`config.mk`:
```
export PLATFORM = asap7
export DESIGN_NAME = pipe_stage_reg
export DESIGN_NICKNAME = d
export VERILOG_FILES = /design/src/rtl/pipe_pkg.sv /design/src/rtl/pipe_entry.sv /design/src/rtl/pipe_stage_reg.sv
export SDC_FILE = /design/constraint.sdc
export NUM_CORES = 1
export LEC_CHECK = 0
export BUFFER_PORTS_ARGS = -buffer_cell BUFx2_ASAP7_75t_R
export CORE_MARGIN = 1
export CORE_UTILIZATION = 49
export CORNER = BC
export CTS_CLUSTER_DIAMETER = 40
export DETAILED_ROUTE_END_ITERATION = 10
export MAX_ROUTING_LAYER = M5
export PLACE_DENSITY = 0.82
export SYNTH_ARGS = -nofsm -noshare
export SYNTH_HDL_FRONTEND = slang
export SYNTH_SLANG_ARGS = --single-unit
```
`constraint.sdc`:
```
# times in ps, capacitances in fF
create_clock -name Clk -period 170 [get_ports Clk]
set_input_delay 17 -clock Clk [delete_from_list [all_inputs] [get_ports Clk]]
set_output_delay 17 -clock Clk [all_outputs]
set_load 2 [all_outputs]
```
`src/rtl/pipe_pkg.sv`:
```
// pipe_pkg -- shared definitions for the pipeline stage registers.
//
// Contents:
//   occ_state_e   occupancy state of a stage register (EMPTY / ONE / FULL)
//   CTRL_WE_BIT   index of the architectural-write enable inside a control bundle
//   *_DATA_W / *_CTRL_W  payload and control widths for each stage boundary
package pipe_pkg;

  // Encoded so the state value equals the number of held entries.
  typedef enum logic [1:0] {
    EMPTY = 2'd0,
    ONE   = 2'd1,
    FULL  = 2'd2
  } occ_state_e;

  // Bit 0 of every control bundle enables the downstream architectural write.
  localparam int CTRL_WE_BIT = 0;

  // IF/ID: PC+4 and fetched instruction.
  localparam int IFID_DATA_W  = 64;
  localparam int IFID_CTRL_W  = 2;
  // ID/EX: PC+4, two register operands and sign-extended immediate.
  localparam int IDEX_DATA_W  = 128;
  localparam int IDEX_CTRL_W  = 8;
  // EX/MEM: ALU result, store data and PC+4.
  localparam int EXMEM_DATA_W = 96;
  localparam int EXMEM_CTRL_W = 8;
  // MEM/WB: load data, ALU result and destination register.
  localparam int MEMWB_DATA_W = 69;
  localparam int MEMWB_CTRL_W = 4;

endpackage

```
`src/rtl/pipe_entry.sv`:
```
// pipe_entry -- one {valid, ctrl, data} storage slot of a pipeline stage.
//
// Ports:
//   clk      rising-edge clock
//   clr_i    zero the whole entry (flush / reset); highest priority
//   ld_i     load valid_i / ctrl_i / data_i
//   inv_i    drop the valid bit only; ctrl and data keep their value
//   valid_i, ctrl_i, data_i   values written on ld_i
//   valid_o, ctrl_o, data_o   current contents
module pipe_entry #(
  parameter int DATA_W = 96,
  parameter int CTRL_W = 8
) (
  input  logic              clk,
  input  logic              clr_i,
  input  logic              ld_i,
  input  logic              inv_i,
  input  logic              valid_i,
  input  logic [CTRL_W-1:0] ctrl_i,
  input  logic [DATA_W-1:0] data_i,
  output logic              valid_o,
  output logic [CTRL_W-1:0] ctrl_o,
  output logic [DATA_W-1:0] data_o
);

  logic              valid_q, valid_d;
  logic [CTRL_W-1:0] ctrl_q,  ctrl_d;
  logic [DATA_W-1:0] data_q,  data_d;

  always_comb begin
    // NOTE: every _d gets its hold value first, so no path leaves one unassigned and no latch is inferred.
    valid_d = valid_q;
    ctrl_d  = ctrl_q;
    data_d  = data_q;
    if (clr_i) begin
      // NOTE: the payload is cleared too, not just valid, because data_o must read zero after reset or flush.
      valid_d = 1'b0;
      ctrl_d  = '0;
      data_d  = '0;
    end else if (ld_i) begin
      valid_d = valid_i;
      ctrl_d  = ctrl_i;
      data_d  = data_i;
    end else if (inv_i) begin
      // Payload is deliberately retained after the entry drains.
      valid_d = 1'b0;
    end
  end

  // NOTE: non-blocking assignments so every flop samples the pre-edge values together.
  always_ff @(posedge clk) begin
    valid_q <= valid_d;
    ctrl_q  <= ctrl_d;
    data_q  <= data_d;
  end

  assign valid_o = valid_q;
  assign ctrl_o  = ctrl_q;
  assign data_o  = data_q;

endmodule

```
`src/rtl/pipe_stage_reg.sv`:
```
// pipe_stage_reg -- parametrised pipeline stage register with valid/ready
// handshake, back-pressure, synchronous flush and bubble insertion.
//
// Build option: define PIPE_SKID_EN for a two-entry skid buffer whose
// InReady depends only on state. Without it a single head entry is used and
// InReady = !OutValid || OutReady.
//
// Ports:
//   Clk, Rst           clock, synchronous active-high reset (acts like Flush)
//   Flush              kill all held entries on the next edge
//   InValid/InReady    upstream handshake; InData/InCtrl upstream entry
//   OutValid/OutReady  downstream handshake; OutData/OutCtrl head entry
//   Occupancy          number of held entries
// OutCtrl is zero whenever OutValid is low, so a bubble never writes state.
module pipe_stage_reg
  import pipe_pkg::*;
#(
  parameter int DATA_W = 96,
  parameter int CTRL_W = 8
) (
  input  logic              Clk,
  input  logic              Rst,
  input  logic              Flush,
  input  logic              InValid,
  output logic              InReady,
  input  logic [DATA_W-1:0] InData,
  input  logic [CTRL_W-1:0] InCtrl,
  output logic              OutValid,
  input  logic              OutReady,
  output logic [DATA_W-1:0] OutData,
  output logic [CTRL_W-1:0] OutCtrl,
  output logic [1:0]        Occupancy
);

  occ_state_e state_q, state_d;

  logic kill;
  logic in_xfer;
  logic out_xfer;

  logic              head_ld, head_inv;
  logic              head_valid_in;
  logic [CTRL_W-1:0] head_ctrl_in;
  logic [DATA_W-1:0] head_data_in;
  logic              head_valid;
  logic [CTRL_W-1:0] head_ctrl;
  logic [DATA_W-1:0] head_data;

  // A flushed cycle transfers nothing in either direction.
  assign kill     = Rst | Flush;
  assign in_xfer  = InValid & InReady & ~kill;
  assign out_xfer = head_valid & OutReady & ~kill;

`ifdef PIPE_SKID_EN
  logic              skid_ld, skid_inv;
  logic              skid_valid;
  logic [CTRL_W-1:0] skid_ctrl;
  logic [DATA_W-1:0] skid_data;
  logic              head_from_skid;

  // State-only ready: no combinational path from OutReady to InReady.
  assign InReady = (state_q != FULL);

  always_comb begin
    state_d        = state_q;
    head_ld        = 1'b0;
    head_inv       = 1'b0;
    skid_ld        = 1'b0;
    skid_inv       = 1'b0;
    head_from_skid = 1'b0;
    if (!kill) begin
      unique case (state_q)
        EMPTY: begin
          if (in_xfer) begin
            head_ld = 1'b1;
            state_d = ONE;
          end
        end
        ONE: begin
          if (in_xfer && out_xfer) begin
            head_ld = 1'b1;
          end else if (in_xfer) begin
            skid_ld = 1'b1;
            state_d = FULL;
          end else if (out_xfer) begin
            head_inv = 1'b1;
            state_d  = EMPTY;
          end
        end
        FULL: begin
          // Input is never accepted here, so only the drain case exists.
          if (out_xfer) begin
            head_ld        = 1'b1;
            head_from_skid = 1'b1;
            skid_inv       = 1'b1;
            state_d        = ONE;
          end
        end
        default: state_d = EMPTY;
      endcase
    end else begin
      state_d = EMPTY;
    end
  end

  assign head_valid_in = head_from_skid ? skid_valid : 1'b1;
  assign head_ctrl_in  = head_from_skid ? skid_ctrl  : InCtrl;
  assign head_data_in  = head_from_skid ? skid_data  : InData;

  pipe_entry #(
    .DATA_W (DATA_W),
    .CTRL_W (CTRL_W)
  ) u_skid (
    .clk     (Clk),
    .clr_i   (kill),
    .ld_i    (skid_ld),
    .inv_i   (skid_inv),
    .valid_i (1'b1),
    .ctrl_i  (InCtrl),
    .data_i  (InData),
    .valid_o (skid_valid),
    .ctrl_o  (skid_ctrl),
    .data_o  (skid_data)
  );

  assign Occupancy = state_q;
`else
  // Single entry: a full head may still accept when it drains on the same edge.
  assign InReady = ~head_valid | OutReady;

  always_comb begin
    state_d  = state_q;
    head_ld  = 1'b0;
    head_inv = 1'b0;
    if (!kill) begin
      unique case (state_q)
        EMPTY: begin
          if (in_xfer) begin
            head_ld = 1'b1;
            state_d = ONE;
          end
        end
        ONE: begin
          // in_xfer here implies out_xfer: the old head leaves as the new one loads.
          if (in_xfer) begin
            head_ld = 1'b1;
          end else if (out_xfer) begin
            head_inv = 1'b1;
            state_d  = EMPTY;
          end
        end
        default: state_d = EMPTY;
      endcase
    end else begin
      state_d = EMPTY;
    end
  end

  assign head_valid_in = 1'b1;
  assign head_ctrl_in  = InCtrl;
  assign head_data_in  = InData;

  assign Occupancy = {1'b0, head_valid};
`endif

  always_ff @(posedge Clk) begin
    if (Rst) begin
      state_q <= EMPTY;
    end else begin
      state_q <= state_d;
    end
  end

  pipe_entry #(
    .DATA_W (DATA_W),
    .CTRL_W (CTRL_W)
  ) u_head (
    .clk     (Clk),
    .clr_i   (kill),
    .ld_i    (head_ld),
    .inv_i   (head_inv),
    .valid_i (head_valid_in),
    .ctrl_i  (head_ctrl_in),
    .data_i  (head_data_in),
    .valid_o (head_valid),
    .ctrl_o  (head_ctrl),
    .data_o  (head_data)
  );

  assign OutValid = head_valid;
  assign OutData  = head_data;
  // Bubble: gate control so no downstream write happens; data is left as is.
  assign OutCtrl  = head_valid ? head_ctrl : '0;

endmodule
```
Word-level counts from Yosys, hierarchy flattened
Index checks and enable logic that the tools add are counted.

word-level totals
  register bits = 107

operators by class
  reductions and logical operators = 5
  bitwise operators = 8
  equal/unequal tests = 4
  mux-type cells = 14

operators by type and width
  cell                                                                   number
  1-bit two-way mux                                                      9
  8-bit two-way mux                                                      1
  2-bit two-way mux                                                      3
  2-bit != test, second input constant                                   3
  1-bit bitwise AND                                                      4
  2-bit case mux with 2 select lines                                     1
  2-bit OR reduction                                                     2
  3-bit AND reduction                                                    1
  2-bit by 1-bit equality test with 1-bit output, second input constant  1
  2-bit zero test                                                        1
  1-bit NOT                                                              2
  1-bit bitwise OR                                                       2
  2-bit nonzero test                                                     1

Longest topological paths before layout
Gate-level depths: netlist of run 1.

  depth after elaboration = 9
  depth in mapped cells = 5
  depth with buffers taken out = 3

By module
From an unflattened synthesis of run 1, not the netlist that was laid out.

unflattened totals
  cells, all modules = 586
  area, all modules = 71.763 sq um

by module, submodules not included
  module          instances  cells each  seq. area each (sq um)  area an instance (sq um)
  pipe_entry      1          560         30.618                  69.532
  pipe_stage_reg  1          26          0.292                   2.231

Worst setup path after synthesis of run 1
Ideal clock, no wire load.

  path type = register to register
  from = register u_head.valid_q, in the netlist u_head.valid_o
  to = register u_head.data_q[58], in the netlist u_head.data_o[58]
  period minus slack after synthesis = 139.3 ps
  stages on the path, launching flop included = 6
  library setup time = 15.2 ps
  setup slack = 30.7 ps
  buffers on the path = 3
  arrival = 124.1 ps
  data required time = 154.8 ps
  cell sequence = DFFHQNx1 -> OAI21x1 -> BUFx6f -> BUFx6f -> BUFx6f -> OA211x2

on the way
  word-level cells in the longest chain between the ends = 7

ends and longest elaborated chain
  what                            line                                          RTL
  start, declared                 pipe_entry.sv:26                              logic valid_q, valid_d;
  start signal, assigned          pipe_entry.sv:52                              valid_q <= valid_d;
  1-bit NOT                       pipe_stage_reg.sv:129                         assign InReady = ~head_valid | OutReady;
  1-bit bitwise OR                pipe_stage_reg.sv:129
  1-bit bitwise AND (2 in a row)  pipe_stage_reg.sv:51                          assign in_xfer = InValid & InReady & ~kill;
  1-bit two-way mux               pipe_stage_reg.sv:138, pipe_stage_reg.sv:145
  1-bit two-way mux               --
  1-bit two-way mux               pipe_stage_reg.sv:135                         if (!kill) begin
  end signal, assigned            pipe_entry.sv:54                              data_q <= data_d;
  end, declared                   pipe_entry.sv:28                              logic [DATA_W-1:0] data_q, data_d;

Every way passes these cells.
A chain may end at the register's enable or synchronous reset.

Final worst setup path of run 1
  from = register u_head.valid_q, in the netlist u_head.valid_o
  to = output port InReady

on the way
  word-level cells in the longest chain between the ends = 2

ends and longest elaborated chain
  what              line                   RTL
  1-bit NOT         pipe_stage_reg.sv:129
  1-bit bitwise OR  pipe_stage_reg.sv:129
  end, declared     pipe_stage_reg.sv:25   output logic InReady,

Every way passes these cells.

==> results.md, run 1 <==
- Status: finished clean
- Max_cap viols: 0
- Maximum vdd drop: roughly 14 mV
- Seq pwr share: 0.524
- Clock Power Share: 0.258
- CP Launch Type: register
- RSZ-0062 raised after global routing: true
- Hold WS: approximately 5.8 ps
- Area leader, netlist: DFFHQNx1
- DR iter-0 viols: roughly 160
- Syn nets: ~570
- Min Tclk post-route: 166 ps
- Vias per cell: between 5 and 6
- Die width: roughly 13 µm
- Vias: 5792
- Leading cell type in the layout, fill and taps excluded: BUFx2
- Clock skew: just over 3 ps
- Worst-path clk slew: ~22 ps
- Num CTS Buffers: 9
- Final Max Tran Viols: 0
- Most used routing layer: M2
- Cells taking the most area after synthesis: DFFHQNx1 (50%), OA211x2 (20%), NAND2x1 (15%), INVx1 (7.0%), BUFx2 (2.6%)
- Post-synth top area share: 0.503
- GR Layer Usage M2: 0.224
- Vias in the first global route: ~5400
- Hold Path Stages: 4
- Largest net degree at the start of global routing: 44
- # fillers: between 400 and 500
- Crit path DAT: between 100 and 150 ps
- Final net count: 995
- Site row count: 41
- Routed len/inst: ~1.8 µm
- Pint: ~1.4 mW
- First-pass GRT wire length: around 2500 µm
- M3 Use GR: 0.223
- Critical Path Sink Type: output port
- Worst-case clock buffer depth: 2
- P&R area growth vs syn: 55.1%
- Synth warn: 1
- Sw Pwr: roughly 0.53 mW
- Fraction of the mapped netlist area in adder cells: 0
- Cells after synthesis: between 400 and 500
- Commonest non-fill, non-tap cells in the layout: BUFx2 (429), DFFHQNx1 (106), NAND2x1 (104), OA211x2 (104), INVx1 (97)
- Flops & latches, synth: about 110
- Grt M4 use: 0.0522
- CP startpoint: u_head.valid_o
- Combinational family with the most area after synthesis: compound AO/OA/AOI/OAI gates
- CTS tree: built
- Crit path max fanout: 10
- DRC viols: 0
- Power, Total: approximately 1.9 mW
- Slew margin rel.: 0.807
- Clk sinks: ~110
- Latest clock arrival within the worst-skew pair: 49 ps
- Seq/Total Area, Yosys: 0.503
- Final Hold Vio Count: 0
- Max Fclk: roughly 6000 MHz
- Setup-failing EPs final: 0
- Syn avg cell area: 0.132 µm²
- Post-DRT Antenna Nets: 0
- Placeable Area: ~120 µm²
- IO Pins: approximately 220
- Min-delay worst type: in -> reg
- Leak pwr: 59.1 nW
- Fraction of layout cells with a size suffix above 1: 0.641
- Simple-gate share of the synthesized area: 0.162
- Distinct cells, synth: 15
- GRT Overall Usage: 0.147
- Initial core utilization: 0.499
- Comb pwr share: 0.218
- R2R Path Start: u_head.valid_o
- Final Wtd Congestion: 0.591
- Switching Share: 0.273
- Die Y: ~13 µm
- Port bufs: between 200 and 250
- Hpwl dp: about 1000 µm
- Total congestion overflow: 0
- Post-synthesis compound-gate area fraction: 0.207
- Worst Path Required: 153 ps
- Tcrit/Tclk final: 0.975
- Pin slew with the least headroom to its limit: slightly above 60 ps
- CTS root buf: BUFx4
- DIE AREA: around 170 µm²
- Pre-Repair DR Iteration Count: 3
- Crit Path Class: reg -> out
- R2R cell count: 6
- Pwr Density: a little over 20000 nW/µm²
- Xor/xnor cell area share of the yosys netlist: 0
- Routed wire length: approximately 1800 µm
- Antenna cell count: 0
- Htree depth: 3
- Synthesized cell area: approximately 60 µm²
- Hold path startpoint: OutReady
final cells by class:
| class | instances | area, µm² | area share |
|---|---|---|---|
| Clock inverter | 4 | 0.292 | 0.00306 |
| Tap cell | 82 | 2.39 | 0.0251 |
| Clock buffer | 12 | 1.27 | 0.0133 |
| Multi-Input combinational cell | 223 | 22.7 | 0.238 |
| Timing Repair Buffer | 447 | 33.4 | 0.350 |
| Sequential cell | 106 | 30.9 | 0.324 |
| Inverter | 98 | 4.30 | 0.0451 |
| Tie cell | 1 | 0.0437 | 0.000459 |
power by group through the flow:
stage          Clock (mW)  Sequential [mW]  Combinational [mW]
2_1_floorplan           0             1.05               0.199
3_3_place_gp            0             1.05               0.301
3_5_place_dp            0             1.05               0.304
4_1_cts             0.500             1.02               0.382
5_1_grt             0.532             1.02               0.441
6_report            0.500             1.02               0.423
synth_stat cells:
cell type	n
DFFHQNx1	106
NAND2x1	104
OA211x2	104
INVx1	98
BUFx2	22
NOR2x1	9
BUFx6f	8
BUFx4f	4
BUFx3	3
OA21x2	2
AO21x1	1
AOI211x1	1
OAI21x1	1
OR2x2	1
TIELOx1	1
registers in the layout (all words and copies together), names as in the netlist:
name / cells
u_head.ctrl_o: 8
u_head.valid_o: 1
u_head.data_o: 96
state_q: 1
routing by layer:
layer | part of all wire | wire length, µm | vias to the layer above
M1 | - | - | 2317
M2 | 0.33 | 577 | 2925
M3 | 0.51 | 893 | 429
M4 | 0.11 | 186 | 121
M5 | 0.057 | 101 | 0
M6 | 0 | 0 | 0
M7 | 0 | 0 | -
path summary, 6_finish.rpt:
check                      endpoint  slack (ps)
setup / recovery            InReady           4
hold reg to reg      u_head.valid_o          57
setup reg to reg  u_head.data_o[81]           6
hold / removal       u_head.valid_o           6
repair_timing:
action / 4_1_cts / 5_1_grt
resized for setup: 1 / 4
setup endpoints to repair: 3 / 4
setup buffers: 1 / 0
cloned: 0 / 0
hold endpoints to repair: 106 / 31
hold buffers: 153 / 62
stage by stage:
step / setup TNS [ps] / cell area, µm² / worst slack [ps] / std cells / util
after global placement: 0 / 77.8 / 22.3 / 741 / 0.632
after detailed placement: 0 / 77.8 / 19.2 / 741 / 0.632
after floorplan: 0 / 61.4 / 30.7 / 465 / -
after global routing: -0.277 / 95.3 / -0.277 / 973 / 0.774
final: 0 / 95.3 / 4.21 / 973 / 0.774
after CTS: 0 / 90.6 / 0.991 / 911 / 0.736
critical path, stage by stage, from the launching register on:
cell	delay, ps
DFFHQNx1	43
BUFx6f	20
OR2x2	19
BUFx3	14
kinds of logic (layout without fill, tap and decap cells):
| group | count (synthesis) | after routing |
|---|---|---|
| AO/OA/AOI/OAI | 109 | 109 |
| flip-flops | 106 | 106 |
| other | 1 | 1 |
| AND/OR/NAND/NOR | 114 | 114 |
| buffers and inverters | 135 | 561 |
Power figures use the tool's default switching activity.
==> run 2, diff against run 1 <==
Settings changed: CORE_UTILIZATION 49 to 50, CTS_BUF_LIST set to BUFx8_ASAP7_75t_R, PLACE_DENSITY 0.82 to 0.84.
==> run 2 against run 1 <==
Compared with the run above: critical endpoint is now u_head.data_o[38]; register-to-register slack about the same; global-route usage down 0.68 points; wire length decreased by 15%; core utilization fell by 3.6 points; clock power increased by 20%; maximum frequency is 0.40% higher; non-clock buffer count is 111 lower; setup slack better by 0.66 ps.
==> results.md, run 2 (same netlist as run 1, synthesis figures left out) <==
- Status: finished clean
- Dpl ws: 11.8 ps (-7.46 ps)
- Worst-path clk slew: 15 ps (-8 ps)
- CP top delay family: compound AO/OA/AOI/OAI gates
- Latest clock arrival within the worst-skew pair: 41 ps (-9 ps)
- Final net count: 884 (-11%)
- Post-DRT Antenna Nets: 0 (unchanged)
- Crit path max-delay cell type: DFFHQNx1
- Worst setup margin: 4.87 ps (+0.662 ps)
- Vias: 5131 (-11%)
- Critical Path Sink Type: register
- Die width: 13.1 µm (-0.86%)
- Slew margin rel.: 0.741 (-0.0660)
- Maximum vdd drop: 15.5 mV (+9.4%)
- Final Hold Vio Count: 0 (unchanged)
- Crit path DAT: 204 ps (+56 ps)
- Placed inst area: 77.7 µm² (-0.15%)
- WP buf/inv: 1 (-1)
- Max_cap viols: 0 (unchanged)
- Commonest non-fill, non-tap cells in the layout: BUFx2 (324), DFFHQNx1 (106), NAND2x1 (104), OA211x2 (104), INVx1 (99)
- Port bufs: 215 (unchanged)
- IO Pins: 217 (unchanged)
- Fraction of layout cells with a size suffix above 1: 0.587 (-0.0537)
- Worst Path Required: 209 ps (+56 ps)
- Hpwl dp: 1010 µm (-3.0%)
- Finished Layout Cells: 860 (-12%)
- CP Launch Type: register
- CTS tree: built
- Placeable Area: 119 µm² (-3.4%)
- Vias in the first global route: 5162 (-4.3%)
- Setup bufs post-CTS: 0 (-1)
- Clock skew: 2.05 ps (-1.04 ps)
- Clk sinks: 106 (unchanged)
- Worst-case clock buffer depth: 2 (unchanged)
- Final Cell Area: 87.8 µm² (-7.9%)
- Setup-failing EPs final: 0 (unchanged)
- RSZ-0062 raised after global routing: true
- Pre-Repair DR Iteration Count: 4 (+1)
- Crit-path cells: OAI21x1 > BUFx24 > NAND2x1 > OA211x2
- PostCTS Resize Cnt: 0 (-1)
- Htree depth: 3 (unchanged)
- Tcrit/Tclk final: 0.971 (-0.00389)
- Die Y: 13.1 µm (-0.86%)
- Leak pwr: 54.9 nW (-7.2%)
- Pin slew with the least headroom to its limit: 82.8 ps (+21.1 ps)
- DRC viols: 0 (unchanged)
- Min-delay worst type: in -> reg
- Routed len/inst: 1.74 µm (-3.8%)
- Min Tclk post-route: 165 ps (-0.662 ps)
- Max Fclk: 6060 MHz (+0.40%)
- Routed wire length: 1500 µm (-15%)
- First-pass GRT wire length: 2360 µm (-7.4%)
- Num CTS Buffers: 9 (unchanged)
- Pwr Density: 22600 nW/µm² (+11%)
- Total congestion overflow: 0 (unchanged)
- DIE AREA: 171 µm² (-1.7%)
- M3 Use GR: 0.207 (-0.0168)
- P&R area growth vs syn: 42.9%
- Crit path max fanout: 75 (+65)
- Leading cell type in the layout, fill and taps excluded: BUFx2
- DR iter-0 viols: 143 (-8.9%)
- Slowest stage delay, CP: 43 ps (about the same)
- CTS root buf: BUFx8
- Vias per cell: 5.97 (+0.23%)
- Final Wtd Congestion: 0.607 (+2.7%)
- Site row count: 40 (-2.4%)
- Setup TNS: 0 ps (unchanged)
- GR Layer Usage M2: 0.224 (+0.000540)
- Crit Path Class: reg -> reg
- Placed cells: 735 (-0.81%)
- Most used routing layer: M2
- Largest register FFs: 96 (unchanged)
- Grt M4 use: 0.0481 (-0.00411)
- Largest net degree at the start of global routing: 76 (+73%)
- Initial core utilization: 0.516 (+0.0175)
- Antenna cell count: 0 (unchanged)
- Final Max Tran Viols: 0 (unchanged)
- GRT Overall Usage: 0.140 (-0.00676)
## run 2: changes by cell type in the layout (fill, tap and decap cells not counted)
cell	before	now
BUFx4	9	0
BUFx6f	7	6
BUFx3	10	5
INVx3	4	1
BUFx4f	3	0
INVx5	0	1
INVx2	1	3
BUFx24	0	1
BUFx8	0	10
INVx1	97	99
BUFx10	1	0
BUFx2	429	324
## run 2: through the flow
| stage | total power, mW | hold slack, ps | utilization |
|---|---|---|---|
| after floorplan | 1.25 | 12.3 | - |
| after global placement | 1.35 | 26.6 | 0.653 |
| after detailed placement | 1.36 | 27.7 | 0.653 |
| after CTS | 1.99 | 2.55 | 0.738 |
| after global routing | 2.04 | 3.16 | 0.738 |
| final | 1.99 | 3.94 | 0.738 |
## run 2: power by group
group	total [mW]	switching, mW	leakage [nW]	internal (mW)
Combinational	0.366	0.161	35.8	0.204
Sequential	1.02	0.0317	17.3	0.990
Clock	0.599	0.318	1.77	0.281
Total	1.99	0.511	54.9	1.48
## run 2: repair_timing
item                                    4_1_cts  5_1_grt
hold buffers                                109        0
endpoints found under the hold margin       106        0
endpoints found under the setup margin        0        2
## run 2: layout make-up
class,count,area (µm²)
multi-input cells,223,22.7
repair buffers,336,25.4
fillers,509,31.2
clock inverters,6,0.394
well taps,80,2.33
clock buffers,10,1.75
inverters,98,4.29
tie cells,1,0.0437
flip-flops and latches,106,30.9
## run 2: final timing paths
kind | startpoint | endpoint | slack (ps) | cells past startpoint
worst min-delay path | InValid | u_head.valid_o | 4 | 3
worst max-delay path | u_head.valid_o | u_head.data_o[38] | 5 | 4
worst max register to register | u_head.valid_o | u_head.data_o[38] | 5 | 4
worst min register to register | u_head.data_o[67] | u_head.data_o[67] | 58 | 2
## run 2: worst register-to-register path, delay by kind of cell (launching register included)
family / cells / stage delay (ps)
and+or+nand+nor: 1 / 35
buffers and inverters: 1 / 29
DFF: 1 / 43
AOI/OAI and AO/OA: 2 / 57
## run 2: metal layers
layer | wire, µm | up-vias | share of wire
M5 | 108 | 0 | 0.072
M3 | 683 | 370 | 0.46
M4 | 191 | 113 | 0.13
M7 | 0 | - | 0
M2 | 512 | 2553 | 0.34
M1 | - | 2095 | -
M6 | 0 | 0 | 0
==> run 3, diff against run 2 <==
Settings changed: ABC_AREA set to 1, CORE_UTILIZATION 50 to 52.
==> run 3 against run 2 <==
Compared with the run above: final cell count increased by 15%; total power increased by 3.9%; design area increased by 16%; core utilization increased by 0.64 points; flip-flop and latch count unchanged; register-to-register slack got worse by 5 ps; clock power increased by 9.7%; critical path type unchanged; largest cell class is now multi-input combinational cells.
==> results.md, run 3 <==
- Vias: 5972 (+16%)
- Critical Path Sink Type: register
- Latest clock arrival within the worst-skew pair: 41 ps (about the same)
- Crit path max-delay cell type: DFFHQNx2
- Die width: 13.8 µm (+5.6%)
- Min Tclk post-route: 170 ps (+4.67 ps)
- Setup TNS: 0 ps (unchanged)
- Status: finished clean
- Largest net degree at the start of global routing: 49 (-36%)
- Placed inst area: 91.3 µm² (+18%)
- Synthesized cell area: 72.6 µm² (+18%)
- Final Cell Area: 102 µm² (+16%)
- Worst-path clk slew: 16 ps (about the same)
- Post-DRT Antenna Nets: 0 (unchanged)
- GRT Overall Usage: 0.145 (+0.00472)
- Syn nets: 694 (+21%)
- Min-delay worst type: in -> reg
- CTS root buf: BUFx8
- First-pass GRT wire length: 2790 µm (+18%)
- Clock skew: 2.25 ps (+0.202 ps)
- Pwr Density: 20300 nW/µm² (-10%)
- CTS tree: built
- DRC viols: 0 (unchanged)
- Routed wire length: 1720 µm (+15%)
- Site row count: 43 (+7.5%)
- Final Hold Vio Count: 0 (unchanged)
- Synth warn: 1 (unchanged)
- Routed len/inst: 1.74 µm (about the same)
- Worst-case clock buffer depth: 2 (unchanged)
- Largest register FFs: 96 (unchanged)
- Port bufs: 215 (unchanged)
- Slew margin rel.: 0.712 (-0.0296)
- Hpwl dp: 1220 µm (+21%)
- Clk sinks: 106 (unchanged)
- Worst setup margin: 0.200 ps (-4.67 ps)
- Die Y: 13.8 µm (+5.6%)
- Setup-failing EPs final: 0 (unchanged)
- Crit Path Class: reg -> reg
- Combinational family with the most area after synthesis: compound AO/OA/AOI/OAI gates
- Setup bufs post-CTS: 0 (unchanged)
- Xor/xnor cell area share of the yosys netlist: 0 (unchanged)
- IO Pins: 217 (unchanged)
- Ys async rst share: 0 (unchanged)
- Cell mode on critical path: AOI21x1
- Seq/Total Area, Yosys: 0.426 (-0.0777)
- Post-synth top cells: INVx1 (107), AOI21x1 (106), DFFHQNx1 (106), NAND2x1 (106), NOR2x1 (62)
- Cells after synthesis: 585 (+26%)
- Top_reg_cell synth: DFFHQNx1
- Total congestion overflow: 0 (unchanged)
- Simple-gate share of the synthesized area: 0.202 (+0.0400)
- Flops & latches, synth: 106 (unchanged)
- Pin slew with the least headroom to its limit: 92.3 ps (+9.48 ps)
- Slowest stage delay, CP: 52 ps (+9 ps)
- Final net count: 1009 (+14%)
- Post-synthesis compound-gate area fraction: 0.259 (+0.0516)
- Pre-Repair DR Iteration Count: 4 (unchanged)
- Dpl ws: 13.4 ps (+1.66 ps)
- DIE AREA: 191 µm² (+12%)
- RSZ-0062 raised after global routing: false
- Vias in the first global route: 6042 (+17%)
- Tcrit/Tclk final: 0.999 (+0.0275)
- P&R area growth vs syn: 40.0%
- Distinct cells, synth: 14 (-1)
- Initial core utilization: 0.531 (+0.0152)
- Htree depth: 3 (unchanged)
- Max Fclk: 5890 MHz (-2.8%)
- Max_cap viols: 0 (unchanged)
- Crit path DAT: 209 ps (+5 ps)
- Cells taking the most area after synthesis: DFFHQNx1 (43%), AOI21x1 (17%), NAND2x1 (13%), OAI21x1 (8.5%), NOR2x1 (7.5%)
- DR iter-0 viols: 33 (-77%)
- Worst Path Required: 210 ps (about the same)
- Final Wtd Congestion: 0.601 (-0.91%)
- Leak pwr: 62.0 nW (+13%)
- Fraction of layout cells with a size suffix above 1: 0.408 (-0.179)
- Vias per cell: 6.03 (+1.1%)
- Crit-path cells: INVx4 > AOI21x1 > BUFx24 > NAND2x1 > AOI21x1
- Area leader, netlist: DFFHQNx1
- Count leader, synth: INVx1
- Num CTS Buffers: 9 (unchanged)
- Leading cell type in the layout, fill and taps excluded: BUFx2
- Crit path max fanout: 48 (-36%)
- Post-synth top area share: 0.426 (-0.0777)
- Syn avg cell area: 0.124 µm² (-6.0%)
- Antenna cell count: 0 (unchanged)
- CP Launch Type: register
- Maximum vdd drop: 12.2 mV (-22%)
- Fraction of the mapped netlist area in adder cells: 0 (unchanged)
- Commonest non-fill, non-tap cells in the layout: BUFx2 (320), INVx1 (106), AOI21x1 (106)
- Placeable Area: 137 µm² (+15%)
- Final Max Tran Viols: 0 (unchanged)
-- run 3: metrics by stage --
| stage | power (mW) | std cells | hold WS [ps] | util |
|---|---|---|---|---|
| floorplan | 1.25 | 585 | 21.8 | - |
| CTS | 2.06 | 990 | 0.260 | 0.742 |
| global route | 2.11 | 990 | 0.848 | 0.744 |
| finish | 2.06 | 990 | 1.24 | 0.744 |
| detailed placement | 1.38 | 870 | 34.9 | 0.668 |
| global placement | 1.37 | 870 | 34.6 | 0.668 |
-- run 3: layout make-up --
class / count / area, µm²
Tie cell: 1 / 0.0437
Tap cell: 86 / 2.51
Sequential cell: 106 / 30.9
Inverter: 108 / 4.78
Fill cell: 587 / 35.0
Multi-Input combinational cell: 329 / 33.8
Clock buffer: 13 / 2.27
Timing Repair Buffer: 345 / 27.2
Clock inverter: 2 / 0.117
-- run 3: repair_timing --
item,4_1_cts,5_1_grt
hold endpoints to repair,105,0
hold buffers,105,0
resized for setup,0,7
endpoints found under the setup margin,0,32
-- run 3: final timing paths --
kind         cells past startpoint              start  slack (ps)                end
max                              5     u_head.valid_o         0.2  u_head.data_o[42]
min                              4         InData[47]           1  u_head.data_o[47]
max reg2reg                      5     u_head.valid_o         0.2  u_head.data_o[42]
min reg2reg                      3  u_head.data_o[74]          43  u_head.data_o[74]
-- run 3: kinds of logic (layout without fill, tap and decap cells) --
group / after synthesis / count (layout)
other: 1 / 1
AND/OR/NAND/NOR: 168 / 168
AO/OA/AOI/OAI: 161 / 161
buffers and inverters: 149 / 468
flip-flops: 106 / 106
-- run 3: layer usage --
metal / wire length [µm] / up-vias / global-route usage / share of wire
M5: 121 / 0 / 0.0529 / 0.070
M1: - / 2398 / - / -
M3: 842 / 376 / 0.228 / 0.49
M4: 170 / 134 / 0.0383 / 0.099
M6: 0 / 0 / - / 0
M7: 0 / - / - / 0
M2: 585 / 3064 / 0.225 / 0.34
-- run 3: power breakdown --
group / total, mW / switching [mW] / internal, mW
Combinational: 0.427 / 0.237 / 0.190
Clock: 0.657 / 0.308 / 0.349
Sequential: 0.980 / 0.00866 / 0.972
-- run 3: worst max-delay path, delay by kind of cell, from the launching register on --
kind / cells / cell delay (ps)
and+or+nand+nor: 1 / 22
AOI/OAI and AO/OA: 2 / 25
DFF: 1 / 52
buffers and inverters: 2 / 39
